--- config.mk ---
export PLATFORM = ihp-sg13g2
export DESIGN_NAME = rx_mac_v2_flat
export DESIGN_NICKNAME = d
export VERILOG_FILES = /design/src/rtl/rx_mac_v2_if.sv /design/src/rtl/rx_mac_v2.sv /design/src/flat_wrapper.sv
export SDC_FILE = /design/constraint.sdc
export NUM_CORES = 1
export LEC_CHECK = 0
export ABC_CLOCK_PERIOD_IN_PS = 3300
export BUFFER_PORTS_ARGS = -buffer_cell sg13g2_buf_4
export CORE_MARGIN = 18
export CORE_UTILIZATION = 60
export DETAILED_ROUTE_END_ITERATION = 12
export PLACE_DENSITY = 0.85
export SYNTH_ARGS = -nofsm -noshare
export SYNTH_HDL_FRONTEND = slang
export SYNTH_SLANG_ARGS = --single-unit
--- constraint.sdc ---
create_clock -name clk -period 3.3 [get_ports clk]
set_input_delay 0 -clock clk [delete_from_list [all_inputs] [get_ports clk]]
set_output_delay 0 -clock clk [all_outputs]
set_load 0.005 [all_outputs]
--- src/rtl/rx_mac_v2_if.sv ---
// Byte-stream bus for rx_mac_v2: PHY-side receive bytes in, payload stream out.
// The slave modport is the MAC's view; master is the PHY/consumer side.
interface rx_mac_v2_if;
  logic [7:0] rx_data;
  logic       rx_valid;
  logic       rx_last;
  logic [7:0] m_data;
  logic       m_valid;
  logic       m_last;
  logic       m_err;

  modport master (
    output rx_data, rx_valid, rx_last,
    input  m_data, m_valid, m_last, m_err
  );

  modport slave (
    input  rx_data, rx_valid, rx_last,
    output m_data, m_valid, m_last, m_err
  );
endinterface

--- src/rtl/rx_mac_v2.sv ---
// Ethernet RX MAC: preamble/SFD strip, header extract + dest filter, FCS strip, length checks.
// Optional CRC-32 FCS checking is enabled by defining RX_MAC_FCS_CHECK_EN.
module rx_mac_v2 #(
  parameter int unsigned MIN_FRAME_LEN = 64,
  parameter int unsigned MAX_FRAME_LEN = 1518,
  parameter int unsigned PREAMBLE_MIN  = 1,
  parameter int unsigned ACCEPT_MCAST  = 1,
  parameter int unsigned CNT_W         = 32
) (
  input  logic             clk,
  input  logic             rst,
  rx_mac_v2_if.slave       bus,
  input  logic [47:0]      station_mac,
  input  logic             promisc,
  output logic             hdr_valid,
  output logic [47:0]      hdr_dest_mac,
  output logic [47:0]      hdr_src_mac,
  output logic [15:0]      hdr_type,
  output logic [CNT_W-1:0] cnt_frames_ok,
  output logic [CNT_W-1:0] cnt_frames_drop
);

  localparam int unsigned LEN_W = 16;
  localparam int unsigned HDR_W = 112;

  typedef enum logic [2:0] {S_IDLE, S_PRE, S_HDR, S_PAY, S_DROP} state_e;

  state_e               state_q;
  logic [3:0]           pre_cnt_q;
  logic [3:0]           hdr_idx_q;
  logic [HDR_W-9:0]     hdr_q;
  logic [3:0][7:0]      dly_q;
  logic [2:0]           fill_q;
  logic [LEN_W-1:0]     len_q;
  logic [7:0]           m_data_q;
  logic                 m_valid_q, m_last_q, m_err_q, hdr_valid_q;
  logic [47:0]          hdr_dest_q, hdr_src_q;
  logic [15:0]          hdr_type_q;
  logic [CNT_W-1:0]     cnt_ok_q, cnt_drop_q;

  logic [HDR_W-1:0]     hdr_d;
  logic [LEN_W-1:0]     len_d;
  logic [47:0]          dest_c;
  logic                 accept_c, fcs_bad_c, frame_err_c;

  function automatic logic [CNT_W-1:0] sat_inc(input logic [CNT_W-1:0] c);
    return (&c) ? c : c + CNT_W'(1);
  endfunction

  // Header shift register: after byte 13, hdr_d holds dest|src|type MSB-first.
  assign hdr_d    = {hdr_q, bus.rx_data};
  assign len_d    = (&len_q) ? len_q : len_q + LEN_W'(1);
  assign dest_c   = hdr_d[111:64];
  assign accept_c = promisc || (dest_c == station_mac) || (&dest_c) ||
                    ((ACCEPT_MCAST != 0) && dest_c[40]);

`ifdef RX_MAC_FCS_CHECK_EN
  logic [31:0] crc_q, crc_d, crc_rev_c;

  function automatic logic [31:0] crc_byte(input logic [31:0] c, input logic [7:0] d);
    logic [31:0] r;
    r = c;
    for (int i = 0; i < 8; i++) r = (r >> 1) ^ ((r[0] ^ d[i]) ? 32'hEDB88320 : 32'h0);
    return r;
  endfunction

  // Reflected register over data+FCS leaves the bit-reversed magic residue.
  assign crc_d     = crc_byte(crc_q, bus.rx_data);
  assign crc_rev_c = {<<{crc_d}};
  assign fcs_bad_c = (crc_rev_c != 32'hC704DD7B);
`else
  assign fcs_bad_c = 1'b0;
`endif

  assign frame_err_c = (32'(len_d) < MIN_FRAME_LEN) || (32'(len_d) > MAX_FRAME_LEN) || fcs_bad_c;

  always_ff @(posedge clk) begin
    if (rst) begin
      state_q      <= S_IDLE;
      pre_cnt_q    <= '0;
      hdr_idx_q    <= '0;
      hdr_q        <= '0;
      dly_q        <= '0;
      fill_q       <= '0;
      len_q        <= '0;
      m_data_q     <= '0;
      m_valid_q    <= 1'b0;
      m_last_q     <= 1'b0;
      m_err_q      <= 1'b0;
      hdr_valid_q  <= 1'b0;
      hdr_dest_q   <= '0;
      hdr_src_q    <= '0;
      hdr_type_q   <= '0;
      cnt_ok_q     <= '0;
      cnt_drop_q   <= '0;
`ifdef RX_MAC_FCS_CHECK_EN
      crc_q        <= '0;
`endif
    end else begin
      m_valid_q   <= 1'b0;
      m_last_q    <= 1'b0;
      m_err_q     <= 1'b0;
      hdr_valid_q <= 1'b0;
      if (bus.rx_valid) begin
        case (state_q)
          S_IDLE: begin
            if (bus.rx_data == 8'h55) begin
              state_q   <= S_PRE;
              pre_cnt_q <= 4'd1;
            end
          end
          S_PRE: begin
            if (bus.rx_data == 8'h55) begin
              if (pre_cnt_q != 4'hF) pre_cnt_q <= pre_cnt_q + 4'd1;
            end else if ((bus.rx_data == 8'hD5) && (32'(pre_cnt_q) >= PREAMBLE_MIN)) begin
              state_q   <= S_HDR;
              hdr_idx_q <= '0;
              len_q     <= '0;
`ifdef RX_MAC_FCS_CHECK_EN
              crc_q     <= 32'hFFFFFFFF;
`endif
            end else begin
              state_q <= S_IDLE;
            end
          end
          S_HDR: begin
            hdr_q     <= hdr_d[HDR_W-9:0];
            len_q     <= len_d;
            hdr_idx_q <= hdr_idx_q + 4'd1;
`ifdef RX_MAC_FCS_CHECK_EN
            crc_q     <= crc_d;
`endif
            if (bus.rx_last) begin
              state_q    <= S_IDLE;
              cnt_drop_q <= sat_inc(cnt_drop_q);
            end else if (hdr_idx_q == 4'd13) begin
              if (accept_c) begin
                state_q     <= S_PAY;
                fill_q      <= '0;
                hdr_valid_q <= 1'b1;
                hdr_dest_q  <= dest_c;
                hdr_src_q   <= hdr_d[63:16];
                hdr_type_q  <= hdr_d[15:0];
              end else begin
                state_q    <= S_DROP;
                cnt_drop_q <= sat_inc(cnt_drop_q);
              end
            end
          end
          S_PAY: begin
            // Four-byte delay line keeps the trailing FCS from ever reaching the output.
            dly_q <= {dly_q[2:0], bus.rx_data};
            len_q <= len_d;
`ifdef RX_MAC_FCS_CHECK_EN
            crc_q <= crc_d;
`endif
            if (fill_q != 3'd4) fill_q <= fill_q + 3'd1;
            if (bus.rx_last) begin
              state_q <= S_IDLE;
              if (fill_q == 3'd4) begin
                m_valid_q <= 1'b1;
                m_last_q  <= 1'b1;
                m_err_q   <= frame_err_c;
                m_data_q  <= dly_q[3];
                if (frame_err_c) cnt_drop_q <= sat_inc(cnt_drop_q);
                else             cnt_ok_q   <= sat_inc(cnt_ok_q);
              end else begin
                cnt_drop_q <= sat_inc(cnt_drop_q);
              end
            end else if (32'(len_d) > MAX_FRAME_LEN) begin
              state_q    <= S_DROP;
              m_valid_q  <= 1'b1;
              m_last_q   <= 1'b1;
              m_err_q    <= 1'b1;
              m_data_q   <= '0;
              cnt_drop_q <= sat_inc(cnt_drop_q);
            end else if (fill_q == 3'd4) begin
              m_valid_q <= 1'b1;
              m_data_q  <= dly_q[3];
            end
          end
          S_DROP: begin
            if (bus.rx_last) state_q <= S_IDLE;
          end
          default: state_q <= S_IDLE;
        endcase
      end
    end
  end

  assign bus.m_data      = m_data_q;
  assign bus.m_valid     = m_valid_q;
  assign bus.m_last      = m_last_q;
  assign bus.m_err       = m_err_q;
  assign hdr_valid       = hdr_valid_q;
  assign hdr_dest_mac    = hdr_dest_q;
  assign hdr_src_mac     = hdr_src_q;
  assign hdr_type        = hdr_type_q;
  assign cnt_frames_ok   = cnt_ok_q;
  assign cnt_frames_drop = cnt_drop_q;

endmodule

--- src/flat_wrapper.sv ---
// flat-port wrapper written by rule: the top's interface ports become plain ports
module rx_mac_v2_flat 
#(
  parameter int unsigned MIN_FRAME_LEN = 64,
  parameter int unsigned MAX_FRAME_LEN = 1518,
  parameter int unsigned PREAMBLE_MIN  = 1,
  parameter int unsigned ACCEPT_MCAST  = 1,
  parameter int unsigned CNT_W         = 32
)
  (clk, rst, station_mac, promisc, hdr_valid, hdr_dest_mac, hdr_src_mac, hdr_type, cnt_frames_ok, cnt_frames_drop, bus_rx_data, bus_rx_valid, bus_rx_last, bus_m_data, bus_m_valid, bus_m_last, bus_m_err);
  rx_mac_v2_if bus_i ();
  input  logic clk;
  input  logic rst;
  input  logic [47:0] station_mac;
  input  logic promisc;
  output logic hdr_valid;
  output logic [47:0] hdr_dest_mac;
  output logic [47:0] hdr_src_mac;
  output logic [15:0] hdr_type;
  output logic [CNT_W-1:0] cnt_frames_ok;
  output logic [CNT_W-1:0] cnt_frames_drop;
  input wire logic [$bits(bus_i.rx_data)-1:0] bus_rx_data;
  input wire logic [$bits(bus_i.rx_valid)-1:0] bus_rx_valid;
  input wire logic [$bits(bus_i.rx_last)-1:0] bus_rx_last;
  output wire logic [$bits(bus_i.m_data)-1:0] bus_m_data;
  output wire logic [$bits(bus_i.m_valid)-1:0] bus_m_valid;
  output wire logic [$bits(bus_i.m_last)-1:0] bus_m_last;
  output wire logic [$bits(bus_i.m_err)-1:0] bus_m_err;
  assign bus_i.rx_data = bus_rx_data;
  assign bus_i.rx_valid = bus_rx_valid;
  assign bus_i.rx_last = bus_rx_last;
  assign bus_m_data = bus_i.m_data;
  assign bus_m_valid = bus_i.m_valid;
  assign bus_m_last = bus_i.m_last;
  assign bus_m_err = bus_i.m_err;
  rx_mac_v2 #(.MIN_FRAME_LEN(MIN_FRAME_LEN), .MAX_FRAME_LEN(MAX_FRAME_LEN), .PREAMBLE_MIN(PREAMBLE_MIN), .ACCEPT_MCAST(ACCEPT_MCAST), .CNT_W(CNT_W)) u_core (.clk(clk), .rst(rst), .bus(bus_i), .station_mac(station_mac), .promisc(promisc), .hdr_valid(hdr_valid), .hdr_dest_mac(hdr_dest_mac), .hdr_src_mac(hdr_src_mac), .hdr_type(hdr_type), .cnt_frames_ok(cnt_frames_ok), .cnt_frames_drop(cnt_frames_drop));
endmodule
# Word-level counts from Yosys, hierarchy flattened
# Cells that the tools add are included.
[word_totals]
reg_bits = 354
input_bits = 61
output_inout_bits = 188
[classes]
addsub = 6
n_lt_le_gt_ge = 3
n_eq_ne = 25
mux = 46
bitwise_logic = 7
reduce_logical = 27
[op_table]
columns = ["operator", "n"]
rows = [
  ["$mux W32", 8],
  ["$add A32 B1 Y32 const B", 2],
  ["$pmux W32 S2", 1],
  ["$reduce_and A32 Y1", 2],
  ["$eq A48 B48 Y1", 1],
  ["$mux W16", 3],
  ["$reduce_and A48 Y1", 1],
  ["$mux W3", 12],
  ["$pmux W16 S2", 1],
  ["$mux W8", 3],
  ["$reduce_and A6 Y1", 4],
  ["$mux W4", 5],
  ["$add A16 B1 Y16 const B", 1],
  ["$gt A16 B11 Y1 const B", 1],
  ["$lt A16 B7 Y1 const B", 1],
  ["$pmux W4 S2", 2],
  ["$reduce_and A16 Y1", 1],
  ["$pmux W3 S5", 1],
  ["$ne A2 B1 Y1 const B", 7],
  ["$reduce_and A5 Y1", 2],
  ["$add A4 B1 Y4 const B", 2],
  ["$eq A8 B7 Y1 const B", 1],
  ["$eq A8 B8 Y1 const B", 1],
  ["$mux W1", 8],
  ["other kinds (23)", 43],
]

# Depth between registers and ports, before layout
[logic_depth]
ltp_word = 8
mapped_depth = 13
depth_no_buf = 8

# Least setup slack after synthesis
# No wires, ideal clock.
[synth_timing]
path_type = "register to register"
startpoint = "register u_core.len_q[3]"
endpoint = "register u_core.cnt_drop_q[26] (netlist: u_core.cnt_frames_drop[26])"
t_arrival_ns = 1.626
required_time_ns = 3.178
slack_ns = 1.552
stages_incl_launch_ff = 13
n_path_buf = 4
period_less_slack_ns = 1.748
path_cell_list = "dfrbpq_1 -> buf_8 -> nand4_1 -> buf_4 -> nor2_1 -> mux2_2 -> nor3_2 -> o21ai_1 -> and3_1 -> buf_4 -> buf_8 -> nor3_1 -> mux2_1"
[synth_via]
elab_chain_len = 6
word_cells_on_any_way = 9
classes_between = "add/sub (1); order compare (2); eq/ne (2); mux (1); reduce/logical (3)"
[synth_rtl]
columns = ["item", "line_no", "source"]
rows = [
  ["from (decl)", "rx_mac_v2.sv:34", "logic [LEN_W-1:0] len_q;"],
  ["from (signal assigned)", "rx_mac_v2.sv:128", "len_q <= len_d;"],
  ["from (signal assigned)", "rx_mac_v2.sv:153", "len_q <= len_d;"],
  ["$add A16 B1 Y16 / $reduce_and A16 Y1 (equally long branches)", "rx_mac_v2.sv:52", "assign len_d = (&len_q) ? len_q : len_q + LEN_W'(1);"],
  ["$mux W16 *", "rx_mac_v2.sv:52", ""],
  ["$lt A16 B7 Y1 / $gt A16 B11 Y1 (equally long branches)", "rx_mac_v2.sv:75, rx_mac_v2.sv:170", ""],
  ["$logic_or A1 B1 Y1", "rx_mac_v2.sv:75", "assign frame_err_c = (32'(len_d) < MIN_FRAME_LEN) || (32'(len_d) > MAX_FRAME_LEN) || fcs_bad_c;"],
  ["$ne A4 B3 Y1 (no source line)", "--", ""],
  ["$reduce_and A6 Y1 (no source line) *", "--", ""],
  ["to (signal assigned)", "rx_mac_v2.sv:135", "cnt_drop_q <= sat_inc(cnt_drop_q);"],
  ["to (signal assigned)", "rx_mac_v2.sv:146", "cnt_drop_q <= sat_inc(cnt_drop_q);"],
  ["to (signal assigned)", "rx_mac_v2.sv:165", "if (frame_err_c) cnt_drop_q <= sat_inc(cnt_drop_q);"],
  ["to (decl)", "rx_mac_v2.sv:39", "logic [CNT_W-1:0] cnt_ok_q, cnt_drop_q;"],
]
# Mark *: on every way between the ends. The rest lies on a longest branch, timed or not.
# A chain may end at the register's enable or synchronous reset.

# Final worst setup path
[layout_timing]
startpoint = "register u_core.hdr_q[56]"
endpoint = "register u_core.hdr_src_q[6] (netlist: u_core.hdr_src_mac[6])"
[layout_via]
elab_chain_len = 5
word_cells_on_any_way = 6
classes_between = "eq/ne (1); reduce/logical (5)"
[layout_rtl]
columns = ["item", "line_no", "source"]
rows = [
  ["from (decl)", "rx_mac_v2.sv:31", "logic [HDR_W-9:0] hdr_q;"],
  ["from (signal assigned)", "rx_mac_v2.sv:127", "hdr_q <= hdr_d[HDR_W-9:0];"],
  ["$eq A48 B48 Y1", "rx_mac_v2.sv:54", "assign accept_c = promisc || (dest_c == station_mac) || (&dest_c) ||"],
  ["$logic_or A1 B1 Y1", "rx_mac_v2.sv:54", ""],
  ["$logic_or A1 B1 Y1 * (2 in series)", "rx_mac_v2.sv:54", ""],
  ["$reduce_and A5 Y1 (no source line) *", "--", ""],
  ["to (signal assigned)", "rx_mac_v2.sv:142", "hdr_src_q <= hdr_d[63:16];"],
  ["to (decl)", "rx_mac_v2.sv:37", "logic [47:0] hdr_dest_q, hdr_src_q;"],
]
# Marks and branches as above.

==> impl_results.md <==
- Status: completed
- Worst slack at placement: about 0.71 ns
- Synth top area cells: dfrbpq_1, nand2_1, a21oi_1
- Area Growth Syn to Fin: 27.1%
- Reg clk slew, reported paths: about 0.03 ns
- Mapped Area: between 30000 and 40000 um^2
- Antenna cell count: 0
- CP Launch Type: flop
- Die Area: ~70000 um^2
- Via count of the first global-routing pass: 14813
- Num CTS Buffers: 54
- Mapped Avg Cell Area: between 15 and 20 um^2
- Wire per inst: 24.6 um
- Normalized max-slew margin: approximately four fifths
- PwrDens: roughly 240 nW/um^2
- Warnings from Yosys: 1
- DRC errors left: 0
- Peak VDD IR: 4.70 mV
- Worst r2r path cells: 11
- Max-Cap Viols: 0
- Register bit count reported by yosys: around 350
- Min Tclk post-route: roughly 2.6 ns
- CP Data Required Time: about 3.5 ns
- Hold WS: roughly 0.19 ns
- Via/cell ratio: 5.71
- CP max stage cell: nand3_1
- Overall Power: ~9.6 mW
- Die W: between 200 and 300 um
- Crit-path max cell delay: around 0.45 ns
- DR vias: roughly 15000
- # IOs: 249
- PostCTS Resize Cnt: 0
- Synth top area share: between 50% and 60%
- Die height: ~260 um
- Worst-path maximum fanout: 8
- DP Wirelength: roughly 50000 um
- CTS Sinks: 354
- Syn Inst Count: ~1900
- First-pass GRT wire length: approximately 100000 um
- Hold Path End: u_core.fill_q[1]
- WP buf/inv: 3
- Pins Over Slew Limit: 0
- Root Driver: buf_8
- Leakage dissipation: ~1000 nW
- CTS tree: done
- PortBufs: 248
- Final setup vio count: 0
- Distinct cell type count after synthesis: 40
- Hold Path Class: primary input to flop
- Worst-path cell chain: xnor2_1, nand4_1, nor4_1, nand3_1, nand2_1, nand3_1, buf_1, buf_1, buf_1, nand2_1, a21oi_1
- Synth area leader: dfrbpq_1
- Final Cycle Share: 79.7%
- Crit-path most repeated cell: buf_1
- Sum of negative setup slack: 0 ns
- Core Region: between 50000 and 60000 um^2
- Sequential share of the synthesized area: between 50% and 60%
- Clock Latency Late Sink: between 0.3 and 0.4 ns
- Largest net degree at the start of global routing: 9
- Fraction of layout cells with a size suffix above 1: around an eighth
- Global route total overflow: 0
- Final WL: ~64000 um
- Final WS setup: approximately 0.67 ns
- Worst reg2reg endpoint: u_core.hdr_src_mac[6]
- Pins over their fanout limit: 0
- Delay-heaviest family, CP: simple AND/OR/NAND/NOR gates
- CP Data Arrival Time: between 2 and 3 ns
- Detail Route Antenna Nets: 0
- Final net count: about 2600
- Reg-to-Reg Start: u_core.hdr_q[56]
- Initial detailed-routing violation count: between 900 and 1000
- Placer Congestion: approximately 0.54
- Internal reg-to-reg setup slack: between 0.6 and 0.7 ns
- Least-Margin Pin Slew: 0.502 ns
- Placement Rows: 60
- Initial antenna violation count: 0
- Hold path cells: 6
- Hold Fails Final Rpt: 0
- Fin area: 39800 um^2
- Clk_skew: between 0.007 and 0.008 ns
- DP Area: 37200 um^2
- Total Routing Usage GR: about an eighth
- Crit path kind: flop to flop
- HP Start: promisc
- Drt first pass iters: 5
- H-tree depth: 3
- RSZ-0062 raised after global routing: no
- Clock buffer depth: 3
- Initial core utilization: approximately 60%
- FMAX: 380 MHz
- Tapcells: 0
- Critical path endpoint category: flop
==> layout make-up <==
type / instances / area [um^2]
multi-input combinational: 1369 / 12300
timing repair buffer: 418 / 4930
tie: 354 / 2570
sequential: 354 / 17300
fill: 2148 / 11900
inverter: 31 / 169
clock buffer: 58 / 2430
==> sequential cells by signal, indices dropped and copies added, names as in the netlist <==
name and flops:
u_core.hdr_src_mac 48, u_core.hdr_idx_q 4, u_core.pre_cnt_q 4, u_core.hdr_valid 1, u_core.hdr_q 104, u_core.bus.m_last 1, u_core.hdr_type 16, u_core.hdr_dest_mac 48
u_core.fill_q 3, u_core.len_q 16, u_core.state_q 3, u_core.cnt_frames_ok 32, u_core.cnt_frames_drop 32, u_core.bus.m_data 8, u_core.bus.m_err 1, u_core.dly_q 32
u_core.bus.m_valid 1
==> tightest hold or removal path, stage by stage <==
cell	delay, ns
buf_4	0.07
nor2_1	0.06
nand2_1	0.10
a21oi_1	0.13
nor2_1	0.08
nor3_1	0.04
==> synthesized netlist by cell type, drive strengths merged <==
cell / n
xor2: 23
nor3: 33
a22oi: 4
xnor2: 51
buf: 149
or2: 2
inv: 31
dfrbpq: 354
or3: 13
and4: 13
nand2b: 8
nand3b: 3
o21ai: 62
nor2b: 23
nand4: 45
nor4: 14
a221oi: 2
mux2: 23
nor2: 83
nand2: 560
a21oi: 306
tiehi: 1
a21o: 13
or4: 2
and2: 27
nand3: 48
and3: 11
==> metrics by stage <==
step                std cells  util, %
CTS                      2584     76.9
floorplan                2257        -
finish                   2584     76.9
global route             2584     76.9
global placement         2515     71.9
detailed placement       2515     71.9
==> worst max path at each step <==
| stage | to | startpoint | cells after the start | slack, ns |
|---|---|---|---|---|
| after floorplan | u_core.cnt_frames_drop[26] | u_core.len_q[3] | 12 | 1.55 |
| after global placement | u_core.hdr_src_mac[42] | u_core.hdr_q[56] | 11 | 0.84 |
| after detailed placement | u_core.hdr_src_mac[6] | u_core.hdr_q[56] | 11 | 0.71 |
| after CTS | u_core.hdr_src_mac[12] | u_core.hdr_q[56] | 11 | 0.70 |
| after global routing | u_core.hdr_src_mac[6] | u_core.hdr_q[56] | 11 | 0.46 |
| final | u_core.hdr_src_mac[6] | u_core.hdr_q[56] | 11 | 0.67 |
==> where the power goes <==
group	switching (mW)	internal (mW)	total (mW)
clock	1.22	2.34	3.57
sequential	0.0000658	5.81	5.81
combinational	0.122	0.0639	0.186
==> cells by family after synthesis <==
logic type | count (synthesis) | synth area share (%)
compound gates | 387 | 11.5
xor+xnor | 74 | 3.43
buf+inv | 180 | 5.15
flops | 354 | 55.4
mux | 23 | 1.34
other cells | 1 | 0.0232
simple gates | 885 | 23.1
==> cell usage in the layout, fill, tap and decap left out, types with 12 or more instances in the layout <==
cell type    n
nand2_1    559
dfrbpq_1   354
tiehi      354
a21oi_1    302
buf_4      248
buf_1      159
nor2_1      83
o21ai_1     62
xnor2_1     51
buf_16      49
nand3_1     48
nand4_1     45
inv_1       31
nor3_1      29
and2_1      27
xor2_1      23
mux2_1      22
nor2b_1     22
a21o_1      13
and4_1      12
==> repair_timing <==
action	4_1_cts	5_1_grt
hold buffers	11	0
endpoints found under the hold margin	31	0
setup buffers	0	0
==> metal layers <==
metal,up-vias,GRT usage [%],wire (um)
Metal1,7629,-,-
Metal2,6702,31.1,35300
Metal3,420,17.3,26000
Metal4,3,0.154,2250
Metal5,-,0,12
Note: power is estimated with default switching activity, not from simulation.
